--- src/rtl/counter_mbox_pkg.sv ---
`default_nettype none
// ============================================================================
// counter_mbox_pkg : mailbox map, command and status codes for the counter
//                    BRAM mailbox (shared by initiator and responder)
// Revision: 1.0
// ============================================================================
package counter_mbox_pkg;

  localparam logic [31:0] MBOX_CMD  = 32'h0000_0000;
  localparam logic [31:0] MBOX_EN   = 32'h0000_0004;
  localparam logic [31:0] MBOX_RST  = 32'h0000_0008;
  localparam logic [31:0] MBOX_CNT0 = 32'h0000_000C;
  localparam logic [31:0] MBOX_CNT1 = 32'h0000_0010;
  localparam logic [31:0] MBOX_CNT2 = 32'h0000_0014;

  localparam logic [1:0] CMD_EN  = 2'd1;
  localparam logic [1:0] CMD_RST = 2'd2;
  localparam logic [1:0] CMD_WRT = 2'd3;

  typedef enum logic [1:0] {
    ST_OK      = 2'd0,
    ST_TIMEOUT = 2'd1,
    ST_BADCMD  = 2'd2
  } status_t;

  // Mask register that carries the argument of an ENABLE/RESET command.
  function automatic logic [31:0] arg_addr(input logic [1:0] cmd);
    return (cmd == CMD_RST) ? MBOX_RST : MBOX_EN;
  endfunction

endpackage
`default_nettype wire

--- src/rtl/counter_cmd_host_if.sv ---
`default_nettype none
// ============================================================================
// counter_cmd_host_if : request/response handshakes and BRAM port of the
//                       counter mailbox initiator
// Revision: 1.0
// ============================================================================
interface counter_cmd_host_if;

  logic        req_valid_i;
  logic        req_ready_o;
  logic [1:0]  req_cmd_i;
  logic [2:0]  req_mask_i;
  logic        rsp_valid_o;
  logic        rsp_ready_i;
  logic [1:0]  rsp_status_o;
  logic [31:0] rsp_cnt0_o;
  logic [31:0] rsp_cnt1_o;
  logic [31:0] rsp_cnt2_o;
  logic        busy_o;
  logic        we;
  logic [31:0] addr;
  logic [31:0] dout;
  logic [31:0] din;

  modport master (
    input  req_valid_i, req_cmd_i, req_mask_i, rsp_ready_i, din,
    output req_ready_o, rsp_valid_o, rsp_status_o,
           rsp_cnt0_o, rsp_cnt1_o, rsp_cnt2_o, busy_o, we, addr, dout
  );

  modport slave (
    output req_valid_i, req_cmd_i, req_mask_i, rsp_ready_i, din,
    input  req_ready_o, rsp_valid_o, rsp_status_o,
           rsp_cnt0_o, rsp_cnt1_o, rsp_cnt2_o, busy_o, we, addr, dout
  );

endinterface
`default_nettype wire

--- src/rtl/mbox_rd_wait.sv ---
`default_nettype none
// ============================================================================
// mbox_rd_wait : counts BRAM read latency after a read is issued and flags
//                when din carries the addressed word
// Revision: 1.0
// ============================================================================
module mbox_rd_wait #(
  parameter int RD_LAT = 1
) (
  input  logic clk_i,
  input  logic rst_i,
  input  logic start,
  output logic strobe
);

  localparam logic [1:0] LAT = 2'(RD_LAT);

  logic [1:0] cnt_q;

  // Saturates at LAT: with a static address the BRAM refreshes din every
  // cycle, so the strobe stays high for back-to-back polling.
  always_ff @(posedge clk_i or posedge rst_i) begin
    if (rst_i)
      cnt_q <= 2'd0;
    else if (start)
      cnt_q <= 2'd0;
    else if (cnt_q != LAT)
      cnt_q <= cnt_q + 2'd1;
  end

  assign strobe = (cnt_q == LAT);

endmodule
`default_nettype wire

--- src/rtl/counter_cmd_host.sv ---
`default_nettype none
// ============================================================================
// counter_cmd_host : initiator side of the counter-management BRAM mailbox
// Revision: 1.0
// ============================================================================
module counter_cmd_host
  import counter_mbox_pkg::*;
#(
  parameter int RD_LAT  = 1,
  parameter int TIMEOUT = 4096,
  parameter int CNT_W   = 13
) (
  input  logic               clk_i,
  input  logic               rst_i,
  counter_cmd_host_if.master bus
);

  typedef enum logic [3:0] {
    IDLE   = 4'd0,
    WR_ARG = 4'd1,
    WR_CMD = 4'd2,
    POLL   = 4'd3,
    ABORT  = 4'd4,
    RD_C0  = 4'd5,
    RD_C1  = 4'd6,
    RD_C2  = 4'd7,
    RESP   = 4'd8
  } state_t;

  state_t           state_q, state_n;
  logic [1:0]       cmd_q, cmd_n;
  logic [2:0]       mask_q, mask_n;
  logic [CNT_W-1:0] tcnt_q, tcnt_n;
  status_t          status_q, status_n;
  logic [31:0]      cnt0_q, cnt0_n, cnt1_q, cnt1_n, cnt2_q, cnt2_n;
  logic             we_q, we_n;
  logic [31:0]      addr_q, addr_n, dout_q, dout_n;
  logic             rsp_valid_q, busy_q, req_ready_q;
  logic             rd_start, rd_strobe;

  // Every state change issues a new read (or write), so the latency count restarts.
  assign rd_start = (state_n != state_q);

  mbox_rd_wait #(.RD_LAT(RD_LAT)) u_rd_wait (
    .clk_i  (clk_i),
    .rst_i  (rst_i),
    .start  (rd_start),
    .strobe (rd_strobe)
  );

  always_comb begin
    state_n  = state_q;
    cmd_n    = cmd_q;
    mask_n   = mask_q;
    tcnt_n   = tcnt_q;
    status_n = status_q;
    cnt0_n   = cnt0_q;
    cnt1_n   = cnt1_q;
    cnt2_n   = cnt2_q;
    case (state_q)
      IDLE: if (bus.req_valid_i) begin
        cmd_n  = bus.req_cmd_i;
        mask_n = bus.req_mask_i;
        if (bus.req_cmd_i == 2'd0) begin
          state_n  = RESP;
          status_n = ST_BADCMD;
        end else if (bus.req_cmd_i == CMD_WRT) begin
          state_n = WR_CMD;
        end else begin
          state_n = WR_ARG;
        end
      end
      WR_ARG: state_n = WR_CMD;
      WR_CMD: begin
        state_n = POLL;
        tcnt_n  = '0;
      end
      POLL: begin
        tcnt_n = tcnt_q + 1'b1;
        // A clear seen on the expiry cycle still counts as success.
        if (rd_strobe && (bus.din == 32'h0)) begin
          if (cmd_q == CMD_WRT) begin
            state_n = RD_C0;
          end else begin
            state_n  = RESP;
            status_n = ST_OK;
          end
        end else if (tcnt_n == CNT_W'(TIMEOUT)) begin
          state_n = ABORT;
        end
      end
      ABORT: begin
        state_n  = RESP;
        status_n = ST_TIMEOUT;
      end
      RD_C0: if (rd_strobe) begin
        cnt0_n  = bus.din;
        state_n = RD_C1;
      end
      RD_C1: if (rd_strobe) begin
        cnt1_n  = bus.din;
        state_n = RD_C2;
      end
      RD_C2: if (rd_strobe) begin
        cnt2_n   = bus.din;
        state_n  = RESP;
        status_n = ST_OK;
      end
      RESP: if (bus.rsp_ready_i) state_n = IDLE;
      default: state_n = IDLE;
    endcase

    // Bus outputs are registered from the next state so they line up with it.
    we_n   = (state_n == WR_ARG) || (state_n == WR_CMD) || (state_n == ABORT);
    addr_n = MBOX_CMD;
    dout_n = 32'h0;
    case (state_n)
      WR_ARG: begin
        addr_n = arg_addr(cmd_n);
        dout_n = {29'h0, mask_n};
      end
      WR_CMD: dout_n = {30'h0, cmd_n};
      RD_C0:  addr_n = MBOX_CNT0;
      RD_C1:  addr_n = MBOX_CNT1;
      RD_C2:  addr_n = MBOX_CNT2;
      default: ;
    endcase
  end

  always_ff @(posedge clk_i or posedge rst_i) begin
    if (rst_i) begin
      state_q     <= IDLE;
      cmd_q       <= 2'd0;
      mask_q      <= 3'd0;
      tcnt_q      <= '0;
      status_q    <= ST_OK;
      cnt0_q      <= 32'h0;
      cnt1_q      <= 32'h0;
      cnt2_q      <= 32'h0;
      we_q        <= 1'b0;
      addr_q      <= 32'h0;
      dout_q      <= 32'h0;
      rsp_valid_q <= 1'b0;
      busy_q      <= 1'b0;
      req_ready_q <= 1'b1;
    end else begin
      state_q     <= state_n;
      cmd_q       <= cmd_n;
      mask_q      <= mask_n;
      tcnt_q      <= tcnt_n;
      status_q    <= status_n;
      cnt0_q      <= cnt0_n;
      cnt1_q      <= cnt1_n;
      cnt2_q      <= cnt2_n;
      we_q        <= we_n;
      addr_q      <= addr_n;
      dout_q      <= dout_n;
      rsp_valid_q <= (state_n == RESP);
      busy_q      <= (state_n != IDLE) && (state_n != RESP);
      req_ready_q <= (state_n == IDLE);
    end
  end

  assign bus.we           = we_q;
  assign bus.addr         = addr_q;
  assign bus.dout         = dout_q;
  assign bus.rsp_valid_o  = rsp_valid_q;
  assign bus.rsp_status_o = status_q;
  assign bus.rsp_cnt0_o   = cnt0_q;
  assign bus.rsp_cnt1_o   = cnt1_q;
  assign bus.rsp_cnt2_o   = cnt2_q;
  assign bus.busy_o       = busy_q;
  assign bus.req_ready_o  = req_ready_q;

endmodule
`default_nettype wire

--- src/flat_wrapper.sv ---
// flat-port wrapper written by rule: the top's interface ports become plain ports
module counter_cmd_host_flat import counter_mbox_pkg::*;
#(
  parameter int RD_LAT  = 1,
  parameter int TIMEOUT = 4096,
  parameter int CNT_W   = 13
)
  (clk_i, rst_i, bus_req_valid_i, bus_req_cmd_i, bus_req_mask_i, bus_rsp_ready_i, bus_din, bus_req_ready_o, bus_rsp_valid_o, bus_rsp_status_o, bus_rsp_cnt0_o, bus_rsp_cnt1_o, bus_rsp_cnt2_o, bus_busy_o, bus_we, bus_addr, bus_dout);
  counter_cmd_host_if bus_i ();
  input  logic clk_i;
  input  logic rst_i;
  input wire logic [$bits(bus_i.req_valid_i)-1:0] bus_req_valid_i;
  input wire logic [$bits(bus_i.req_cmd_i)-1:0] bus_req_cmd_i;
  input wire logic [$bits(bus_i.req_mask_i)-1:0] bus_req_mask_i;
  input wire logic [$bits(bus_i.rsp_ready_i)-1:0] bus_rsp_ready_i;
  input wire logic [$bits(bus_i.din)-1:0] bus_din;
  output wire logic [$bits(bus_i.req_ready_o)-1:0] bus_req_ready_o;
  output wire logic [$bits(bus_i.rsp_valid_o)-1:0] bus_rsp_valid_o;
  output wire logic [$bits(bus_i.rsp_status_o)-1:0] bus_rsp_status_o;
  output wire logic [$bits(bus_i.rsp_cnt0_o)-1:0] bus_rsp_cnt0_o;
  output wire logic [$bits(bus_i.rsp_cnt1_o)-1:0] bus_rsp_cnt1_o;
  output wire logic [$bits(bus_i.rsp_cnt2_o)-1:0] bus_rsp_cnt2_o;
  output wire logic [$bits(bus_i.busy_o)-1:0] bus_busy_o;
  output wire logic [$bits(bus_i.we)-1:0] bus_we;
  output wire logic [$bits(bus_i.addr)-1:0] bus_addr;
  output wire logic [$bits(bus_i.dout)-1:0] bus_dout;
  assign bus_i.req_valid_i = bus_req_valid_i;
  assign bus_i.req_cmd_i = bus_req_cmd_i;
  assign bus_i.req_mask_i = bus_req_mask_i;
  assign bus_i.rsp_ready_i = bus_rsp_ready_i;
  assign bus_i.din = bus_din;
  assign bus_req_ready_o = bus_i.req_ready_o;
  assign bus_rsp_valid_o = bus_i.rsp_valid_o;
  assign bus_rsp_status_o = bus_i.rsp_status_o;
  assign bus_rsp_cnt0_o = bus_i.rsp_cnt0_o;
  assign bus_rsp_cnt1_o = bus_i.rsp_cnt1_o;
  assign bus_rsp_cnt2_o = bus_i.rsp_cnt2_o;
  assign bus_busy_o = bus_i.busy_o;
  assign bus_we = bus_i.we;
  assign bus_addr = bus_i.addr;
  assign bus_dout = bus_i.dout;
  counter_cmd_host #(.RD_LAT(RD_LAT), .TIMEOUT(TIMEOUT), .CNT_W(CNT_W)) u_core (.clk_i(clk_i), .rst_i(rst_i), .bus(bus_i));
endmodule
--- config.mk ---
export PLATFORM = asap7
export DESIGN_NAME = counter_cmd_host_flat
export DESIGN_NICKNAME = d
export VERILOG_FILES = /design/src/rtl/counter_mbox_pkg.sv /design/src/rtl/counter_cmd_host_if.sv /design/src/rtl/mbox_rd_wait.sv /design/src/rtl/counter_cmd_host.sv /design/src/flat_wrapper.sv
export SDC_FILE = /design/constraint.sdc
export NUM_CORES = 1
export LEC_CHECK = 0
export BUFFER_PORTS_ARGS = -buffer_cell BUFx3_ASAP7_75t_R
export CELL_PAD_IN_SITES_DETAIL_PLACEMENT = 1
export CELL_PAD_IN_SITES_GLOBAL_PLACEMENT = 1
export CORE_MARGIN = 2
export CORE_UTILIZATION = 45
export CORNER = BC
export CTS_CLUSTER_SIZE = 8
export DETAILED_ROUTE_END_ITERATION = 6
export PLACE_DENSITY = 0.86
export SLEW_MARGIN = 25
export SYNTH_ARGS = -nofsm -noshare
export SYNTH_HDL_FRONTEND = slang
export SYNTH_SLANG_ARGS = --single-unit
--- constraint.sdc ---
# times in ps, capacitances in fF
create_clock -name clk_i -period 590 [get_ports clk_i]
set_clock_uncertainty 5 [all_clocks]
set_input_delay 88.5 -clock clk_i [delete_from_list [all_inputs] [get_ports clk_i]]
set_output_delay 88.5 -clock clk_i [all_outputs]
set_load 1 [all_outputs]
-- After elaboration in Yosys (flattened, before gate mapping)
Cells that the tools add are included.
- register bits: 161
- word-level logic and storage cells: 88
- mux-type cells: 27
- equal/unequal tests: 28
- $add $sub $neg: 2
- reductions and logical operators: 16
- operators by type and width (kind ; number):
    $pmux W32 S4 ; 1
    $mux W4 ; 10
    $pmux W4 S9 ; 1
    $eq A4 B3 Y1 const B ; 8
    $logic_not A32 Y1 ; 1
    $pmux W13 S2 ; 1
    $mux W2 ; 10
    $add A13 B1 Y13 const B ; 1
    $eq A13 B13 Y1 const B ; 1
    $eq A4 B2 Y1 const B ; 3
    $eq A4 B1 Y1 const B ; 2
    $eq A4 B4 Y1 const B ; 2
    $logic_not A4 Y1 ; 2
    $ne A2 B1 Y1 const B ; 4
    $pmux W2 S4 ; 1
    $reduce_bool A4 Y1 ; 2
    $eq A2 B2 Y1 const B ; 3
    $mux W3 ; 2
    $pmux W3 S2 ; 1
    $reduce_and A2 Y1 ; 3
    $reduce_and A6 Y1 ; 1
    $ne A2 B2 Y1 const B ; 2
    $ne A4 B4 Y1 ; 1
    $ne A4 B4 Y1 const B ; 1
    other kinds (6) ; 9

-- Longest topological paths before layout
Gate-level depths: netlist of the first run.
- depth in word-level cells: 8
- depth in mapped cells: 9
- depth with buffers taken out: 7

-- Hierarchy
From an unflattened synthesis of the first run, not the netlist that was laid out.
- cell total of the unflattened synthesis: 678
- area total of the unflattened synthesis: 93.225 um^2
- modules (own cells, without submodules) (module ; instances ; seq. area each (um^2) ; cells each ; area an instance (um^2)):
    counter_cmd_host ; 1 ; 47.764 ; 669 ; 91.985
    mbox_rd_wait ; 1 ; 0.758 ; 9 ; 1.239

-- Worst setup path before layout of the first run
No wires, ideal clock.
- path kind: input-to-reg
- start: input port bus_din[18]
- end: register u_core.req_ready_q, in the netlist u_core.bus.req_ready_o
- stages: 7
- data required time: 569.9 ps
- buffers on the path: 0
- data arrival time: 268.8 ps
- path slack: 301.1 ps
- path through: OR4x1 > OR5x1 > OR4x1 > OR2x2 > NAND3x1 > AND2x2 > AND5x1
- longest elaborated chain between the ends: 5
- ends and longest elaborated chain (item ; line ; text):
    start: declaration ; flat_wrapper.sv:16 ; input wire logic [$bits(bus_i.din)-1:0] bus_din;
    $logic_not A32 Y1 ; counter_cmd_host.sv:81 ; if (rd_strobe && (bus.din == 32'h0)) begin
    $logic_and A1 B1 Y1 ; counter_cmd_host.sv:81 ;
    $mux W4 ; counter_cmd_host.sv:81 ;
    $pmux W4 S9 ; counter_cmd_host.sv:60 ; case (state_q)
    $logic_not A4 Y1 ; counter_cmd_host.sv:160 ; req_ready_q <= (state_n == IDLE);
    end signal: assignment ; counter_cmd_host.sv:160 ;
    end: declaration ; counter_cmd_host.sv:38 ; logic rsp_valid_q, busy_q, req_ready_q;
No other way between the ends.
A chain may end at the register's enable or synchronous reset.

-- Worst setup path in the final report of the first run
- start: register u_core.state_q[0]
- end: register u_core.u_rd_wait.cnt_q[1]
- longest elaborated chain between the ends: 5
- ends and longest elaborated chain (item ; line ; text):
    start: declaration ; counter_cmd_host.sv:30 ; state_t state_q, state_n;
    start signal: assignment ; counter_cmd_host.sv:147 ; state_q <= state_n;
    $mux W4 ; counter_cmd_host.sv:88 ; end else if (tcnt_n == CNT_W'(TIMEOUT)) begin
    $mux W4 ; counter_cmd_host.sv:81 ;
    $pmux W4 S9 ; counter_cmd_host.sv:60 ;
    $ne A4 B4 Y1 (*) ; counter_cmd_host.sv:42 ; assign rd_start = (state_n != state_q);
    $mux W2 / $reduce_bool A2 Y1 (equally long branches) ; -- ;
    end signal: assignment ; mbox_rd_wait.sv:28 ; cnt_q <= cnt_q + 2'd1;
    end: declaration ; mbox_rd_wait.sv:18 ; logic [1:0] cnt_q;
Mark *: on every way between the ends. The rest lies on a longest branch, timed or not.

==> key figures, run 1 <==
Detailed routing
  – Total number of vias: 6,795
  – Routed Antenna Nets: 0
  – Via density per instance: 6.380
  – DRT Wirelength: 2456 µm
  – 1st-pass router iterations: 3
  – DR WL/cell: 2.306 µm
  – DR iter-0 viols: 171
  – DRC violations left: 0

Power
  – Total power: 790.0 µW
  – Peak supply drop: 2.530 mV
  – Pwr Density: 6689 nW/µm²
  – Pleak: 63.97 nW

Clock tree
  – Cts hold-fix bufs: 0
  – Gates resized, CTS repair: 0
  – TritonCTS buffer count: 17
  – Htree depth: 4
  – CTS tree: done
  – Clock sink total: 128
  – Root buffer cell: BUFx4
  – CTS Buffer Depth: 2
  – # Post-CTS Setup Buffers: 0
  – Clock transition at path regs: 12 ps
  – Skew-Pair Late Insertion Delay: 62 ps

Die
  – Core area: 206.3 µm²
  – Site row count: 53
  – Die ar.: 341.3 µm²
  – Die X: 18.47 µm
  – Num ports: 207
  – Die height: 18.47 µm
  – Initial core utilization: 45.69%

Critical path
  – Worst path cell trace: INVx1 -> AND5x1 -> OR3x1 -> NAND2x1 -> AND5x1 -> AND3x1
  – CP top delay family: simple AND/OR/NAND/NOR gates
  – WS Path Type: flop to flop
  – Register-to-Register Path Depth: 6
  – WP data arrival: 422 ps
  – R2R Path Start: u_core.state_q[0]
  – Cell mode on critical path: AND5x1
  – CP peak stage delay: 99 ps
  – WP data required: 631 ps
  – Startpoint Class: flop
  – WP buf/inv: 1
  – Critical Path Slowest Stage Cell: AND5x1
  – Crit. End Element: flop
  – Critical path fanouts, max: 34
  – Reg2reg setup slack: 210 ps
  – Reg-to-Reg End: u_core.u_rd_wait.cnt_q[1]

STA
  – Setup violations, final: 0
  – RSZ-0062 raised after global routing: false
  – Fin crit period: 380.5 ps
  – Fin. Hold Viols: 0
  – FMAX: 2628 MHz
  – Final slew viol count: 0
  – Final WS setup: 209.5 ps
  – Slew @ Worst Pin: 225.3 ps
  – Relative slew slack: 29.60%
  – Setup TNS: 0 ps
  – Final Cycle Share: 64.48%

Placement
  – DP HPWL: 1868 µm
  – Place WS: 211.4 ps
  – Port Buffers: 148
  – Dpl cells: 1,031
  – GP Congestion: 0.5808

Synthesis
  – Synth top area share: 51.47%
  – Netlist area before placement: 94.27 µm²
  – Synth cell types: 35
  – Most used DFF post-synth: DFFASRHQNx1
  – FF+latch count, synth: 128
  – Avg Inst Size Synth: 0.1390 µm²
  – Synth top area cells: DFFASRHQNx1 (51%), OA21x2 (12%), BUFx2 (6.5%), NAND2x1 (6.5%), INVx1 (5.6%)
  – Synth area leader: DFFASRHQNx1
  – Post-Synthesis Cells: 678
  – Seq/Total Area, Yosys: 51.47%
  – Asr flop ratio synth: 100.0%
  – Yosys warnings: 1

Finish
  – Final cell count without fillers: 1,065
  – Diodes inserted: 0
  – Final core utilization: 57.24%
  – Commonest non-fill, non-tap cell in the layout: BUFx3
  – Share of cells above drive strength 1: 37.12%
  – Most frequent cells in the layout: BUFx3 (149), DFFASRHQNx1 (128), TIEHIx1 (128)
  – Area grow syn2layout: 25.27%
  – Final net count: 987

Global route
  – Remaining Overflow, GRT: 0
  – Largest net degree at the start of global routing: 65
  – Gr usage total: 8.493%
  – Vias in the first global route: 6,438
  – First-pass GRT wire length: 3661 µm

Outcome
  – Status: complete, no violations

Flow run
  – Max Cap Violations: 0

Worst hold path
  – Worst hold path class: input port to async pin
## kinds of logic (layout without fill, tap and decap cells)
kind of cell    count (synthesis)  after routing  share of synthesized area [%]
compound gates                147            147                          16.15
xor+xnor                        3              3                         0.5104
simple gates                  186            186                          19.07
flops                         128            128                          51.47
other cells                     2            186                        0.09279
buf+inv                       212            309                          12.71
## worst register-to-register path, stage by stage (launching register included)
cell,delay (ps)
DFFASRHQNx1,79
INVx1,62
AND5x1,100
OR3x1,55
NAND2x1,13
AND5x1,32
AND3x1,18
## flip-flops by register name, indices dropped and copies added, names as in the netlist
signal / flops
u_core.bus.addr: 3
u_core.bus.busy_o: 1
u_core.bus.dout: 3
u_core.bus.req_ready_o: 1
u_core.bus.rsp_cnt0_o: 32
u_core.bus.rsp_cnt1_o: 32
u_core.bus.rsp_cnt2_o: 32
u_core.bus.rsp_status_o: 2
u_core.bus.rsp_valid_o: 1
u_core.bus.we: 1
u_core.cmd_q: 2
u_core.state_q: 3
u_core.tcnt_q: 13
u_core.u_rd_wait.cnt_q: 2
## Yosys cell counts (7+ instances only)
library cell	n
DFFASRHQNx1	128
INVx1	121
OA21x2	108
BUFx2	84
NAND2x1	70
OR2x2	40
AO21x1	16
OR4x1	16
OR3x1	11
OAI21x1	10
AND3x1	9
OR5x1	9
AND2x2	7
AND4x1	7
## routing by layer
layer	wire (µm)	track usage, %	vias to the layer above
M5	124	2.834	0
M1	-	-	2456
M6	0	0	0
M4	222	2.983	141
M3	1231	17.48	434
M7	0	0	-
M2	878	18.16	3764
## layout make-up
type	count	area (µm²)
Fill cell	1549	88.22
Multi-Input combinational cell	336	33.71
Clock inverter	12	1.021
Tap cell	106	3.091
Tie cell	186	8.136
Sequential cell	128	48.52
Timing Repair Buffer	153	14.32
Clock buffer	20	3.791
Inverter	124	5.511
## worst max path at each step
stage,from,to,depth (start not counted)
2_1_floorplan,rst_i,u_core.bus.req_ready_o,1
3_3_place_gp,u_core.state_q[0],u_core.u_rd_wait.cnt_q[1],6
3_5_place_dp,u_core.state_q[0],u_core.u_rd_wait.cnt_q[1],6
4_1_cts,u_core.state_q[0],u_core.u_rd_wait.cnt_q[1],6
5_1_grt,u_core.state_q[0],u_core.u_rd_wait.cnt_q[1],6
6_report,u_core.state_q[0],u_core.u_rd_wait.cnt_q[1],6
## per-stage QoR
stage                     cell area (µm²)  hold WS (ps)
after floorplan                     102.3         38.61
after global placement              112.0         41.29
after detailed placement            112.6         41.49
after CTS                           117.5         25.38
after global routing                118.1         24.93
final                               118.1         27.19
## power breakdown
| group | switching [mW] | leakage, nW | internal, mW | total, mW |
|---|---|---|---|---|
| clock | 0.145 | 4.31 | 0.189 | 0.333 |
| sequential | 0.0292 | 12.9 | 0.221 | 0.251 |
| combinational | 0.117 | 46.8 | 0.0886 | 0.206 |
(Power assumes the default switching activity.)
==> run 2, diff against run 1 <==
--- a/config.mk
+++ b/config.mk
@@ -9,11 +9,11 @@
 export CELL_PAD_IN_SITES_DETAIL_PLACEMENT = 1
 export CELL_PAD_IN_SITES_GLOBAL_PLACEMENT = 1
 export CORE_MARGIN = 2
-export CORE_UTILIZATION = 45
+export CORE_UTILIZATION = 42
 export CORNER = BC
 export CTS_CLUSTER_SIZE = 8
 export DETAILED_ROUTE_END_ITERATION = 6
-export PLACE_DENSITY = 0.86
+export PLACE_DENSITY = 0.81
 export SLEW_MARGIN = 25
 export SYNTH_ARGS = -nofsm -noshare
 export SYNTH_HDL_FRONTEND = slang
==> constraint.sdc (replaced) <==
# times in ps, capacitances in fF
create_clock -name clk_i -period 360 [get_ports clk_i]
set_clock_uncertainty 5 [all_clocks]
set_input_delay 54 -clock clk_i [delete_from_list [all_inputs] [get_ports clk_i]]
set_output_delay 54 -clock clk_i [all_outputs]
set_load 1 [all_outputs]
==> key figures, run 2 (synthesis results as in run 1) <==
Die
  – Site row count: 54
  – Num ports: 207
  – Initial core utilization: 43.38%
  – Die ar.: 360.3 µm²
  – Die X: 18.98 µm
  – Core area: 217.3 µm²
  – Die height: 18.98 µm

STA
  – Setup violations, final: 0
  – Setup TNS: 0 ps
  – Slew @ Worst Pin: 155.1 ps
  – Final WS setup: 72.03 ps
  – FMAX: 3473 MHz
  – Final slew viol count: 0
  – RSZ-0062 raised after global routing: false
  – Relative slew slack: 51.54%
  – Fin crit period: 288.0 ps
  – Final Cycle Share: 79.99%
  – Fin. Hold Viols: 0

Placement
  – Port Buffers: 148
  – Place WS: 77.91 ps
  – GP Congestion: 0.5681
  – DP HPWL: 1903 µm

Global route
  – Largest net degree at the start of global routing: 65
  – First-pass GRT wire length: 3665 µm
  – Gr usage total: 8.052%
  – Remaining Overflow, GRT: 0
  – Vias in the first global route: 6,341

Power
  – Pint: 847.6 µW
  – Pleak: 63.70 nW
  – Peak supply drop: 3.431 mV
  – Switching share of total power: 36.02%
  – Clk pwr share: 43.1%
  – NetSw: 477.2 µW
  – Seq pwr share: 30.4%
  – Pwr Density: 11,170 nW/µm²
  – Part of the power in combinational logic: 26.5%

Detailed routing
  – DR WL/cell: 2.271 µm
  – Via density per instance: 6.328
  – DRT Wirelength: 2450 µm
  – 1st-pass router iterations: 4
  – DR iter-0 viols: 112
  – Total number of vias: 6,828
  – DRC violations left: 0
  – Routed Antenna Nets: 0

Finish
  – Most frequent cells in the layout: BUFx3 (154), DFFASRHQNx1 (128), TIEHIx1 (128)
  – Commonest non-fill, non-tap cell in the layout: BUFx3
  – FF/Latch Area: 48.52 µm²
  – Final net count: 999
  – Multi-input logic area: 33.71 µm²
  – Share of cells above drive strength 1: 37.90%
  – Layout fillers: 1,615
  – Diodes inserted: 0
  – Area grow syn2layout: 25.80%

Clock tree
  – CTS tree: done
  – Gates resized, CTS repair: 0
  – Skew-Pair Late Insertion Delay: 62 ps
  – Htree depth: 4
  – Clock sink total: 128
  – CTS Buffer Depth: 2
  – Root buffer cell: BUFx4
  – TritonCTS buffer count: 17
  – Clock transition at path regs: 11 ps

Outcome
  – Status: complete, no violations

Flow run
  – Max Cap Violations: 0

Worst hold path
  – Worst hold path class: input port to flop

Critical path
  – WS Path Type: flop to flop
  – Critical path fanouts, max: 16
  – Crit. End Element: flop
  – WP data arrival: 329 ps
  – WP data required: 401 ps
  – Startpoint Class: flop
-- run 2: cell type report --
class                      count  share of cell area [%]
clock buffer                  21                   3.479
clock inverter                11                  0.7991
inverter                     124                   4.647
multi-input combinational    336                   28.42
sequential                   128                   40.91
tap                          108                   2.656
tie                          186                   6.860
timing repair buffer         165                   12.22
-- run 2: final timing paths --
path                              startpoint  slack (ps)                   endpoint  cells past startpoint
max in group asynchronous              rst_i         259  u_core.bus.rsp_cnt2_o[19]                      3
hold / removal                    bus_din[2]           4   u_core.bus.rsp_cnt1_o[2]                      2
hold reg to reg             u_core.tcnt_q[3]          42           u_core.tcnt_q[3]                      1
min in group asynchronous              rst_i           6           u_core.tcnt_q[0]                      2
setup reg to reg           u_core.state_q[1]          72  u_core.u_rd_wait.cnt_q[1]                      7
setup / recovery           u_core.state_q[1]          72  u_core.u_rd_wait.cnt_q[1]                      7
-- run 2: power by group through the flow --
stage	logic (mW)	registers (mW)	clock network, mW
floorplan	0.309	0.391	0
global placement	0.343	0.410	0
detailed placement	0.346	0.410	0
CTS	0.347	0.403	0.578
global route	0.367	0.405	0.597
finish	0.351	0.403	0.571
-- run 2: per-layer routing --
metal  track usage, %  vias up  share of wire (%)  wire length (µm)
M1                  -     2480                  -                 -
M2              17.05     3768                 36               887
M3              16.56      433                 50              1220
M4              3.004      147                8.7               214
M5              2.734        0                5.2               128
M6                  0        0                  0                 0
M7                  0        -                  0                 0
-- run 2: worst max-delay path, cell delays in order (launching register included) --
cell	delay, ps
DFFASRHQNx1	76
INVx1	33
AND3x1	42
AND2x2	28
AO221x1	21
AO21x1	21
OA211x2	24
AND3x1	18
-- run 2: metrics by stage --
| step | total power, mW | hold WS [ps] | std cells | utilization, % | area [µm²] |
|---|---|---|---|---|---|
| after CTS | 1.328 | 0.9095 | 1074 | 54.41 | 118.2 |
| after detailed placement | 0.7560 | 41.79 | 1039 | 51.97 | 112.9 |
| after global routing | 1.369 | 0.03225 | 1079 | 54.58 | 118.6 |
| after floorplan | 0.6996 | 38.61 | 862 | - | 102.3 |
| after global placement | 0.7528 | 41.49 | 1039 | 51.97 | 112.9 |
| final | 1.325 | 3.737 | 1079 | 54.58 | 118.6 |
-- run 2: timing repair --
action / CTS / global route
setup buffers: 0 / 0
hold buffers: 3 / 5
hold endpoints to repair: 3 / 7
